File: src/rtl/synth_pkg.sv
// Shared definitions for the note sequencer: pattern entry layout, FSM encoding
// and a decoder from a raw 12-bit entry word to its fields.
package synth_pkg;
  localparam int ENTRY_W  = 12;
  localparam int REST_BIT = 11;
  localparam int HP_MSB   = 10;
  localparam int HP_LSB   = 4;
  localparam int DUR_MSB  = 3;
  localparam int DUR_LSB  = 0;
  localparam int HP_W     = HP_MSB - HP_LSB + 1;
  localparam int DUR_W    = DUR_MSB - DUR_LSB + 1;

  typedef enum logic [1:0] {S_IDLE, S_FETCH, S_PLAY} state_t;

  typedef struct packed {
    logic             rest;
    logic [HP_W-1:0]  hp;
    logic [DUR_W-1:0] dur;
  } entry_t;

  function automatic entry_t decode_entry(input logic [ENTRY_W-1:0] w);
    entry_t e;
    e.rest = w[REST_BIT];
    e.hp   = w[HP_MSB:HP_LSB];
    e.dur  = w[DUR_MSB:DUR_LSB];
    return e;
  endfunction
endpackage

File: src/rtl/tempo_prescaler.sv
// Tempo tick generator: counts 0..tdiv while enabled and flags the wrap cycle.
module tempo_prescaler #(
  parameter int TEMPO_W = 16
) (
  input  logic               synth_clk,
  input  logic               rst_n,
  input  logic               clr,
  input  logic               en,
  input  logic [TEMPO_W-1:0] tdiv,
  output logic               tick
);
  logic [TEMPO_W-1:0] cnt;

  assign tick = en && (cnt == tdiv);

  always_ff @(posedge synth_clk or negedge rst_n) begin
    if (!rst_n)     cnt <= '0;
    else if (clr)   cnt <= '0;
    else if (en)    cnt <= tick ? '0 : cnt + TEMPO_W'(1);
  end
endmodule

File: src/rtl/note_sequencer.sv
// Pattern sequencer feeding hp/active to the square-wave synth; plays steps
// 0..len with a one-cycle active=0 gap between notes to restart synth phase.
module note_sequencer
  import synth_pkg::*;
#(
  parameter int DEPTH   = 16,
  parameter int TEMPO_W = 16,
  localparam int AW     = $clog2(DEPTH)
) (
  input  logic               synth_clk,
  input  logic               rst_n,
  input  logic               wr_en,
  input  logic [AW-1:0]      wr_addr,
  input  logic [ENTRY_W-1:0] wr_data,
  input  logic               start,
  input  logic               stop,
  input  logic               loop,
  input  logic [AW-1:0]      len,
  input  logic [TEMPO_W-1:0] tempo_div,
  output logic [HP_W-1:0]    hp,
  output logic               active,
  output logic [AW-1:0]      step,
  output logic               busy,
  output logic               done
);
  logic [ENTRY_W-1:0] mem [DEPTH];
  state_t             state, state_nx;
  entry_t             rd;
  logic [TEMPO_W-1:0] tdiv_q;
  logic [DUR_W-1:0]   dur_ctr;
  logic               tick, note_end, last;

  always_ff @(posedge synth_clk) begin
    if (wr_en) mem[wr_addr] <= wr_data;
  end

  assign rd = decode_entry(mem[step]);

  tempo_prescaler #(.TEMPO_W(TEMPO_W)) u_presc (
    .synth_clk (synth_clk),
    .rst_n     (rst_n),
    .clr       (state == S_FETCH),
    .en        (state == S_PLAY),
    .tdiv      (tdiv_q),
    .tick      (tick)
  );

  // step > len (len lowered mid-play) finishes the run just like step == len
  assign last     = (step >= len);
  assign note_end = (state == S_PLAY) && tick && (dur_ctr == '0);

  always_comb begin
    state_nx = state;
    case (state)
      S_IDLE:  if (start) state_nx = S_FETCH;
      S_FETCH: state_nx = S_PLAY;
      S_PLAY:  if (note_end) state_nx = (!last || loop) ? S_FETCH : S_IDLE;
      default: state_nx = S_IDLE;
    endcase
    if (stop) state_nx = S_IDLE;
  end

  always_ff @(posedge synth_clk or negedge rst_n) begin
    if (!rst_n) state <= S_IDLE;
    else        state <= state_nx;
  end

  always_ff @(posedge synth_clk or negedge rst_n) begin
    if (!rst_n) begin
      hp      <= '0;
      active  <= 1'b0;
      step    <= '0;
      busy    <= 1'b0;
      done    <= 1'b0;
      tdiv_q  <= '0;
      dur_ctr <= '0;
    end else begin
      busy <= (state_nx != S_IDLE);
      done <= note_end && last && !loop && !stop;
      if (stop) begin
        active <= 1'b0;
      end else begin
        case (state)
          S_IDLE: if (start) begin
            step   <= '0;
            tdiv_q <= tempo_div;
          end
          // hp == 0 would never toggle the synth, so it is treated as a rest
          S_FETCH: begin
            hp      <= rd.hp;
            active  <= !rd.rest && (rd.hp != '0);
            dur_ctr <= rd.dur;
          end
          S_PLAY: if (tick) begin
            if (dur_ctr == '0) begin
              active <= 1'b0;
              if (!last)     step <= step + AW'(1);
              else if (loop) step <= '0;
            end else begin
              dur_ctr <= dur_ctr - DUR_W'(1);
            end
          end
          default: ;
        endcase
      end
    end
  end
endmodule

File: config.mk
export PLATFORM = asap7
export DESIGN_NAME = note_sequencer
export DESIGN_NICKNAME = d
export VERILOG_FILES = /design/src/rtl/synth_pkg.sv /design/src/rtl/tempo_prescaler.sv /design/src/rtl/note_sequencer.sv
export SDC_FILE = /design/constraint.sdc
export NUM_CORES = 1
export LEC_CHECK = 0
export BUFFER_PORTS_ARGS = -buffer_cell BUFx2_ASAP7_75t_R
export CAP_MARGIN = 30
export CORE_MARGIN = 1
export CORE_UTILIZATION = 40
export CORNER = WC
export DETAILED_ROUTE_END_ITERATION = 7
export GPL_TIMING_DRIVEN = 0
export PLACE_DENSITY = 0.59
export SYNTH_ARGS = -nofsm -noshare
export SYNTH_HDL_FRONTEND = slang
export SYNTH_HIERARCHICAL = 1
export SYNTH_MINIMUM_KEEP_SIZE = 0
export SYNTH_SLANG_ARGS = --single-unit
export TNS_END_PERCENT = 10
File: constraint.sdc
# times in ps, capacitances in fF
create_clock -name synth_clk -period 620 [get_ports synth_clk]
set_input_delay 0 -clock synth_clk [delete_from_list [all_inputs] [get_ports synth_clk]]
set_output_delay 0 -clock synth_clk [all_outputs]
set_load 2 [all_outputs]
==> results of run 1 <==
## layout by cell type (no fill, tap or decap), types with 6 or more instances in the layout
master       instances
BUFx4f              14
INVx1               93
AND3x1              26
BUFx3               17
BUFx8               34
AO21x1             186
AO22x1              19
OA211x2             49
OR4x1                6
XOR2x2              11
NAND2x1            158
AND2x2              64
NOR2x1             138
XNOR2x2              7
AOI22x1              6
BUFx2              317
OR3x1               40
DFFASRHQNx1         52
BUFx6f               6
OAI21x1              7
DFFHQNx1           192
OA21x2             114
OR5x1                6
OR2x2                8
TIEHIx1             52
## worst max-delay path, stage by stage, from the launching register on
cell and delay [ps]:
DFFASRHQNx1 123, NAND2x1 38, OA21x2 39, AND5x1 74
AND3x1 55, INVx1 21, AND3x1 31, OR3x2 66
OR4x1 60, OA211x2 57, BUFx3 28
## routing by layer
layer  global-route usage  part of all wire  wire, microns  vias to the layer above
M7                      0                 0              0                        -
M6                      0                 0              0                        0
M5                 0.0214             0.026            112                        2
M4                 0.0164             0.068            289                       99
M3                  0.199              0.48           2040                      530
M2                  0.248              0.43           1830                     7185
M1                      -                 -              -                     4962
## flip-flops by register name, summed over array words and instances, names as in the netlist
register     cells
done             1
step             4
u_presc/cnt     16
mem            192
hp               7
tdiv_q          16
active           1
dur_ctr          4
busy             1
state            2
## cell families (layout without fill, tap and decap cells)
family / after synthesis / after routing / synth area share
AND/OR/NAND/NOR: 458 / 458 / 0.236
AO/OA/AOI/OAI: 394 / 394 / 0.230
flip-flops: 244 / 244 / 0.440
buffers and inverters: 199 / 495 / 0.0742
XOR/XNOR: 19 / 19 / 0.0178
adder cells (fa/ha/maj): 3 / 3 / 0.00229
other: 2 / 52 / 0.000508
## through the flow
stage | TNS [ps] | power [mW] | std cells | util | instance area (sq um)
3_5_place_dp | -66.3 | 1.06 | 1575 | 0.431 | 183
2_1_floorplan | 0 | 0.976 | 1369 | - | 174
6_report | 0 | 1.41 | 1817 | 0.483 | 205
4_1_cts | 0 | 1.41 | 1810 | 0.482 | 204
5_1_grt | 0 | 1.46 | 1817 | 0.483 | 205
3_3_place_gp | -58.3 | 1.05 | 1574 | 0.431 | 183
## cell usage after synthesis
master | instances | area share
AND2x2 | 64 | 0.033
AND3x1 | 26 | 0.013
AND4x1 | 6 | 0.0036
AND5x1 | 1 | 0.00068
AO21x1 | 186 | 0.094
AO21x2 | 1 | 0.00059
AO221x1 | 1 | 0.00085
AO22x1 | 19 | 0.014
AO31x2 | 1 | 0.0014
AO32x1 | 2 | 0.0014
AOI211x1 | 1 | 0.0010
AOI21x1 | 5 | 0.0034
AOI22x1 | 6 | 0.0051
BUFx12f | 1 | 0.0015
BUFx2 | 76 | 0.032
BUFx3 | 15 | 0.0076
BUFx4f | 4 | 0.0027
BUFx6f | 6 | 0.0051
DFFASRHQNx1 | 52 | 0.11
DFFHQNx1 | 192 | 0.33
INVx1 | 94 | 0.024
INVx2 | 2 | 0.00068
INVx4 | 1 | 0.00051
MAJx2 | 3 | 0.0023
NAND2x1 | 158 | 0.080
NAND3x1 | 1 | 0.00093
NOR2x1 | 139 | 0.071
NOR2x2 | 1 | 0.00085
NOR3x1 | 1 | 0.00093
OA211x2 | 49 | 0.033
OA21x2 | 114 | 0.068
OA22x2 | 1 | 0.00085
OAI21x1 | 7 | 0.0047
OAI22x1 | 1 | 0.00085
OR2x2 | 8 | 0.0041
OR3x1 | 41 | 0.021
OR4x1 | 6 | 0.0036
OR5x1 | 6 | 0.0041
TIEHIx1 | 2 | 0.00051
XNOR2x1 | 1 | 0.0010
XNOR2x2 | 7 | 0.0065
XOR2x2 | 11 | 0.010
## layout make-up
| class | instances | area [sq um] | area share |
|---|---|---|---|
| well taps | 152 | 4.43 | 0.0216 |
| flip-flops and latches | 244 | 75.7 | 0.369 |
| multi-input cells | 874 | 83.8 | 0.408 |
| inverters | 97 | 4.34 | 0.0212 |
| plain buffers | 102 | 8.46 | 0.0412 |
| clock buffers | 59 | 8.49 | 0.0414 |
| repair buffers | 235 | 17.4 | 0.0849 |
| clock inverters | 2 | 0.190 | 0.000924 |
| tie cells | 52 | 2.27 | 0.0111 |
## power groups by stage
stage               registers (mW)  logic [mW]  clock network (mW)
floorplan                    0.557       0.419                   0
global placement             0.565       0.489                   0
detailed placement           0.564       0.491                   0
CTS                          0.554       0.520               0.337
global route                 0.559       0.546               0.351
finish                       0.554       0.520               0.334
## final timing paths
| path | from | end | slack [ps] | cells after the start |
|---|---|---|---|---|
| setup / recovery | u_presc/cnt[3] | dur_ctr[2] | 18 | 10 |
| hold / removal | rst_n | step[1] | 8 | 6 |
| setup reg to reg | u_presc/cnt[3] | dur_ctr[2] | 18 | 10 |
| hold reg to reg | hp[4] | hp[4] | 86 | 1 |
| max in group asynchronous | rst_n | hp[0] | 474 | 7 |
| min in group synth_clk | wr_addr[2] | mem[5][0] | 11 | 5 |
## timing repair
item | CTS | global route
pin swaps | 0 | 1
hold buffers | 170 | 2
setup endpoints to repair | 3 | 2
resized for setup | 0 | 3
hold endpoints to repair | 275 | 2
setup buffers | 4 | 5
==> impl_metrics.json, run 1 <==
{
  "place_ws_ps": -43.9,
  "core_sq_um": 424,
  "io_buffers": 53,
  "clockRootBuffer": "BUFx4",
  "hp-class": "in -> async",
  "place_congestion": 0.564,
  "dieArea_sq_um": 518,
  "maxSlewViolCount": 0,
  "grt_pass1_wl_microns": 6380,
  "p_sw_mw": 0.428,
  "remaining_drc_errors": 0,
  "seq_power_share": 0.393,
  "yosys_warnings": 33,
  "final_nets": 1682,
  "syn_avg_cell_area_sq_um": 0.131,
  "hold_viol": 0,
  "p_sw_frac": 0.304,
  "postRouteAntennaNets": 0,
  "maxSlewHeadroom": 0.363,
  "hold_ws_ps": 7.72,
  "fillCellCount": 2208,
  "post_drt_via_cell_ratio": 7.03,
  "cts.sinks": 244,
  "row_count": 76,
  "cts_made_buffers": 34,
  "htreeDepth": 2,
  "tightest_slew_ps": 204,
  "cts_tree": "done",
  "finClkSkew_ps": 8.65,
  "p_per_area_mw_per_mm2": 6870,
  "ys_seq_elements": 244,
  "diodes": 0,
  "dp_hpwl_microns": 3000,
  "grt_max_degree": 28,
  "maxCapViolations": 0,
  "endpoint_kind": "register",
  "intPower_mw": 0.978,
  "status": "completed",
  "fp.dieH_microns": 22.8,
  "seq_area_frac_synth": 0.440,
  "p_leak_nw": 2310,
  "syn_inst": 1319,
  "gr-usage-all-layers": 0.0996,
  "insertion_delay_ps": 139,
  "drive_gt1_frac": 0.399,
  "start_util": 0.406,
  "clockPowerShare": 0.237,
  "finalCritPeriodShare": 0.971,
  "setup_viol": 0,
  "routed_wl_microns": 4270,
  "pwr-share-comb": 0.369,
  "critPathLaunchType": "register",
  "fmax_ghz": 1.66,
  "arrival_ps": 733,
  "wl_per_cell_microns": 2.35,
  "rsz0062_at_grt": "no",
  "fp.dieW_microns": 22.8,
  "cts_buffer_depth": 3,
  "layout_setup_ws_ps": 18.3,
  "required_ps": 752,
  "num_io_pins": 56,
  "syn_area_sq_um": 172,
  "drt_iter0_markers": 198,
  "synth_cell_types": 42,
  "grt_pass1_vias": 11760,
  "path_clk_slew_ps": 22,
  "overflow": 0,
  "num_vias": 12778,
  "critPathKind": "reg -> reg",
  "first_pass_iters": 4,
  "fin_crit_ps": 602,
  "ir_worst_vdd_mv": 2.29,
  "areaGrowthSynthToFinish_pct": 19.1,
  "path_max_fanout": 6
}
Power figures use the tool's default switching activity.
==> run 2, diff against run 1 <==
Settings changed: CTS_BUF_LIST set to BUFx2_ASAP7_75t_R BUFx4_ASAP7_75t_R BUFx8_ASAP7_75t_R.
==> run 2 against run 1 <==
Effect of this change:
- core utilization about the same
- total power fell by 0.11%
- sequential power hardly changed
- via count about the same
- clock-buffer cell count fell by 5
- cell count is essentially flat
- critical path depth is the same
- first-iteration DRC count fell by 5.1%
- clock skew is 0.39 ps higher
- final area barely moved
- worst setup slack got worse by 1.7 ps
==> impl_metrics.json, run 2 (synthesis gave the netlist of run 1 again) <==
{
  "fin_crit_ps": 603,
  "drive_gt1_frac": 0.399,
  "fin_total_pwr_mw": 1.41,
  "layout_setup_ws_ps": 16.6,
  "cts_made_buffers": 34,
  "p_per_area_mw_per_mm2": 6870,
  "overflow": 0,
  "cts_tree": "done",
  "fp.dieH_microns": 22.8,
  "crit_chain": "NAND2x1 > OA21x2 > AND5x1 > AND3x1 > INVx1 > AND3x1 > OR3x2 > OR4x1 > OA211x2 > BUFx3",
  "layout_commonest_cell": "BUFx2",
  "htreeDepth": 2,
  "required_ps": 751,
  "endpoint_kind": "register",
  "first_pass_iters": 4,
  "crit_family": "simple AND/OR/NAND/NOR gates",
  "remaining_drc_errors": 0,
  "grt_pass1_wl_microns": 6370,
  "maxSlewViolCount": 0,
  "row_count": 76,
  "p_leak_nw": 2310,
  "dp_hpwl_microns": 3000,
  "drt_iter0_markers": 188,
  "final_cell_mix": "BUFx2 (316), DFFHQNx1 (192), AO21x1 (186)",
  "largest_reg_flops": 192,
  "final.setup.tns_ps": 0,
  "io_buffers": 53,
  "stdcell_area_sq_um": 205,
  "fp.dieW_microns": 22.8,
  "wl_per_cell_microns": 2.35,
  "num_vias": 12777,
  "r2r_start": "u_presc/cnt[3]",
  "arrival_ps": 734,
  "hold_viol": 0,
  "cts_buffer_depth": 3,
  "areaGrowthSynthToFinish_pct": 19.0,
  "top_register": "mem",
  "path_clk_slew_ps": 22,
  "cts.sinks": 244,
  "status": "completed",
  "diodes": 0,
  "place_ws_ps": -43.9,
  "placed_area_sq_um": 183,
  "cp_slowest_stage_delay_ps": 123,
  "dieArea_sq_um": 518,
  "tightest_slew_ps": 201,
  "final_nets": 1681,
  "maxCapViolations": 0,
  "fmax_ghz": 1.66,
  "grt_max_degree": 28,
  "place_congestion": 0.564,
  "start_util": 0.406,
  "hp-class": "in -> async",
  "critPathKind": "reg -> reg",
  "finalCritPeriodShare": 0.973,
  "insertion_delay_ps": 139,
  "num_io_pins": 56,
  "finClkSkew_ps": 9.04,
  "postRouteAntennaNets": 0,
  "gr-usage-all-layers": 0.0994,
  "clockRootBuffer": "BUFx4",
  "core_sq_um": 424,
  "routed_wl_microns": 4260,
  "crit_path_top_delay_cell": "DFFASRHQNx1",
  "cp_common_cell": "AND3x1",
  "post_drt_via_cell_ratio": 7.04,
  "setup_viol": 0,
  "rsz0062_at_grt": "no",
  "ir_worst_vdd_mv": 2.20,
  "cp-startpoint": "u_presc/cnt[3]",
  "grt_pass1_vias": 11718,
  "path_max_fanout": 6,
  "critPathLaunchType": "register",
  "cp_num_buf_inv": 2,
  "reg_top3": "mem: 192 flops, tdiv_q: 16 flops, u_presc/cnt: 16 flops",
  "maxSlewHeadroom": 0.373
}
## run 2: worst reg2reg max path: stages, from the launching register on
cell and delay, ps:
DFFASRHQNx1 123, NAND2x1 39, OA21x2 38, AND5x1 75
AND3x1 56, INVx1 21, AND3x1 31, OR3x2 66
OR4x1 60, OA211x2 57, BUFx3 28
## run 2: power breakdown
group	total, mW	leakage (nW)	internal (mW)	switching, mW
clock network	0.333	155	0.195	0.138
registers	0.554	727	0.491	0.0620
logic	0.520	1420	0.291	0.228
total	1.41	2310	0.977	0.428
## run 2: per-layer routing
metal,track usage,wire (microns),vias to the layer above
M1,-,-,4960
M2,0.247,1830,7151
M3,0.199,2030,565
M4,0.0170,299,99
M5,0.0208,106,2
M6,0,0,0
M7,0,0,-
## run 2: area by class of cell
cell class	count	area, sq um
tie cells	52	2.27
clock buffers	54	8.16
clock inverters	7	0.481
flip-flops and latches	244	75.7
fillers	2203	219
multi-input cells	874	83.8
well taps	152	4.43
repair buffers	234	17.3
plain buffers	102	8.46
inverters	97	4.34
## run 2: path summary, 6_finish.rpt
check	cells past startpoint	end	slack (ps)
setup / recovery	10	dur_ctr[2]	17
hold / removal	6	step[1]	7
setup reg to reg	10	dur_ctr[2]	17
hold reg to reg	1	hp[4]	86
max in group asynchronous	7	hp[0]	476
min in group synth_clk	5	mem[5][0]	11
## run 2: metrics by stage
step / std cells / hold WS [ps] / util
after floorplan: 1369 / -28.2 / -
after global placement: 1574 / 32.4 / 0.431
after detailed placement: 1575 / 23.8 / 0.431
after CTS: 1810 / 1.07 / 0.482
after global routing: 1816 / 0.622 / 0.483
final: 1816 / 6.63 / 0.483
## run 2: timing repair
item	CTS	global route
setup endpoints to repair	3	2
resized for setup	0	3
setup buffers	4	5
endpoints found under the hold margin	275	1
hold buffers	170	1
pin swaps	0	1
==> run 3, diff against run 2 <==
Settings changed: RECOVER_POWER set to 25.
==> run 3 against run 2 <==
Effect of this change:
- cell count did not move
- total power barely moved
- core utilization fell by 0.062 points
- hold slack got worse by 0.94 ps
- via count barely moved
- sequential share of layout area barely moved
- final area fell by 0.13%
- non-clock buffer count did not move
- register-to-register slack barely moved
- worst setup slack barely moved
==> impl_metrics.json, run 3 (synthesis gave the netlist of run 1 again) <==
{
  "top_register": "mem",
  "grt_max_degree": 28,
  "first_pass_iters": 4,
  "place_ws_ps": -43.9,
  "finClkSkew_ps": 9.03,
  "remaining_drc_errors": 0,
  "final_nets": 1681,
  "insertion_delay_ps": 139,
  "path_max_fanout": 6,
  "largest_reg_flops": 192,
  "status": "completed",
  "hold_viol": 0,
  "maxCapViolations": 0,
  "finalCritPeriodShare": 0.973,
  "gr-usage-all-layers": 0.0994,
  "multi_input_area_sq_um": 83.8,
  "setup_viol": 0,
  "diodes": 0,
  "clockRootBuffer": "BUFx4",
  "dieArea_sq_um": 518,
  "seqCellArea_sq_um": 75.7,
  "dp_hpwl_microns": 3000,
  "reg_top3": "mem: 192 flops, tdiv_q: 16 flops, u_presc/cnt: 16 flops",
  "num_io_pins": 56,
  "cts_buffer_depth": 3,
  "wl_per_cell_microns": 2.35,
  "layout_setup_ws_ps": 16.6,
  "grt_pass1_wl_microns": 6370,
  "path_clk_slew_ps": 22,
  "maxSlewHeadroom": 0.412,
  "htreeDepth": 2,
  "p_leak_nw": 2300,
  "required_ps": 751,
  "fillCellCount": 2205,
  "maxSlewViolCount": 0,
  "drive_gt1_frac": 0.399,
  "post_drt_via_cell_ratio": 7.04,
  "routed_wl_microns": 4260,
  "critPathKind": "reg -> reg",
  "postRouteAntennaNets": 0,
  "cts_made_buffers": 34,
  "overflow": 0,
  "endpoint_kind": "register",
  "grt_pass1_vias": 11718,
  "fp.dieW_microns": 22.8,
  "start_util": 0.406,
  "core_sq_um": 424,
  "fin_crit_ps": 603,
  "rsz0062_at_grt": "no",
  "hp-class": "in -> async",
  "fin_total_pwr_mw": 1.41,
  "fp.dieH_microns": 22.8,
  "io_buffers": 53,
  "arrival_ps": 734,
  "num_vias": 12782,
  "critPathLaunchType": "register",
  "place_congestion": 0.564,
  "areaGrowthSynthToFinish_pct": 18.8,
  "final_cell_mix": "BUFx2 (318), DFFHQNx1 (192), AO21x1 (186)",
  "layout_commonest_cell": "BUFx2",
  "p_per_area_mw_per_mm2": 6870,
  "cts_tree": "done",
  "ir_worst_vdd_mv": 2.20,
  "fmax_ghz": 1.66,
  "tightest_slew_ps": 188,
  "stdcell_area_sq_um": 205,
  "drt_iter0_markers": 188,
  "cts.sinks": 244,
  "placed_area_sq_um": 183,
  "row_count": 76
}
-- run 3: final timing paths --
path                                start    endpoint  slack [ps]  cells after the start
max                        u_presc/cnt[3]  dur_ctr[2]          17                     10
min                                 rst_n     step[1]           6                      6
max reg2reg                u_presc/cnt[3]  dur_ctr[2]          17                     10
min reg2reg                         hp[4]       hp[4]          86                      1
max in group asynchronous           rst_n       hp[0]         421                      7
min in group synth_clk         wr_addr[2]   mem[5][0]          11                      5
-- run 3: power breakdown --
group	switching, mW	internal [mW]
sequential	0.0620	0.491
combinational	0.228	0.291
clock	0.138	0.195
-- run 3: timing repair --
item | in CTS | in global routing
hold buffers | 170 | 1
hold endpoints to repair | 275 | 1
setup endpoints to repair | 3 | 2
pin swaps | 0 | 1
resized for setup | 0 | 3
setup buffers | 4 | 5
-- run 3: final cells by class --
class | instances | share of cell area
Buffer | 102 | 0.0413
Tap cell | 152 | 0.0217
Multi-Input combinational cell | 874 | 0.409
Clock inverter | 7 | 0.00235
Sequential cell | 244 | 0.370
Timing Repair Buffer | 234 | 0.0834
Tie cell | 52 | 0.0111
Inverter | 97 | 0.0212
Clock buffer | 54 | 0.0399
-- run 3: stage by stage --
step | hold WS [ps] | setup TNS (ps) | utilization | instances
after CTS | 1.07 | 0 | 0.482 | 1810
after global placement | 32.4 | -58.3 | 0.431 | 1574
after detailed placement | 23.8 | -66.3 | 0.431 | 1575
after floorplan | -28.2 | 0 | - | 1369
after global routing | 0.622 | 0 | 0.482 | 1816
final | 5.70 | 0 | 0.482 | 1816
-- run 3: worst max-delay path, stage by stage, from the launching register on --
cell and delay [ps]:
DFFASRHQNx1 123, NAND2x1 38, OA21x2 38, AND5x1 75
AND3x1 55, INVx1 21, AND3x1 31, OR3x2 66
OR4x1 60, OA211x2 57, BUFx3 28
-- run 3: per-layer routing --
| metal | vias up | routed length [microns] | GRT usage |
|---|---|---|---|
| M2 | 7152 | 1830 | 0.247 |
| M3 | 569 | 2030 | 0.199 |
| M1 | 4960 | - | - |
| M6 | 0 | 0 | 0 |
| M7 | - | 0 | 0 |
| M5 | 2 | 106 | 0.0208 |
| M4 | 99 | 300 | 0.0170 |
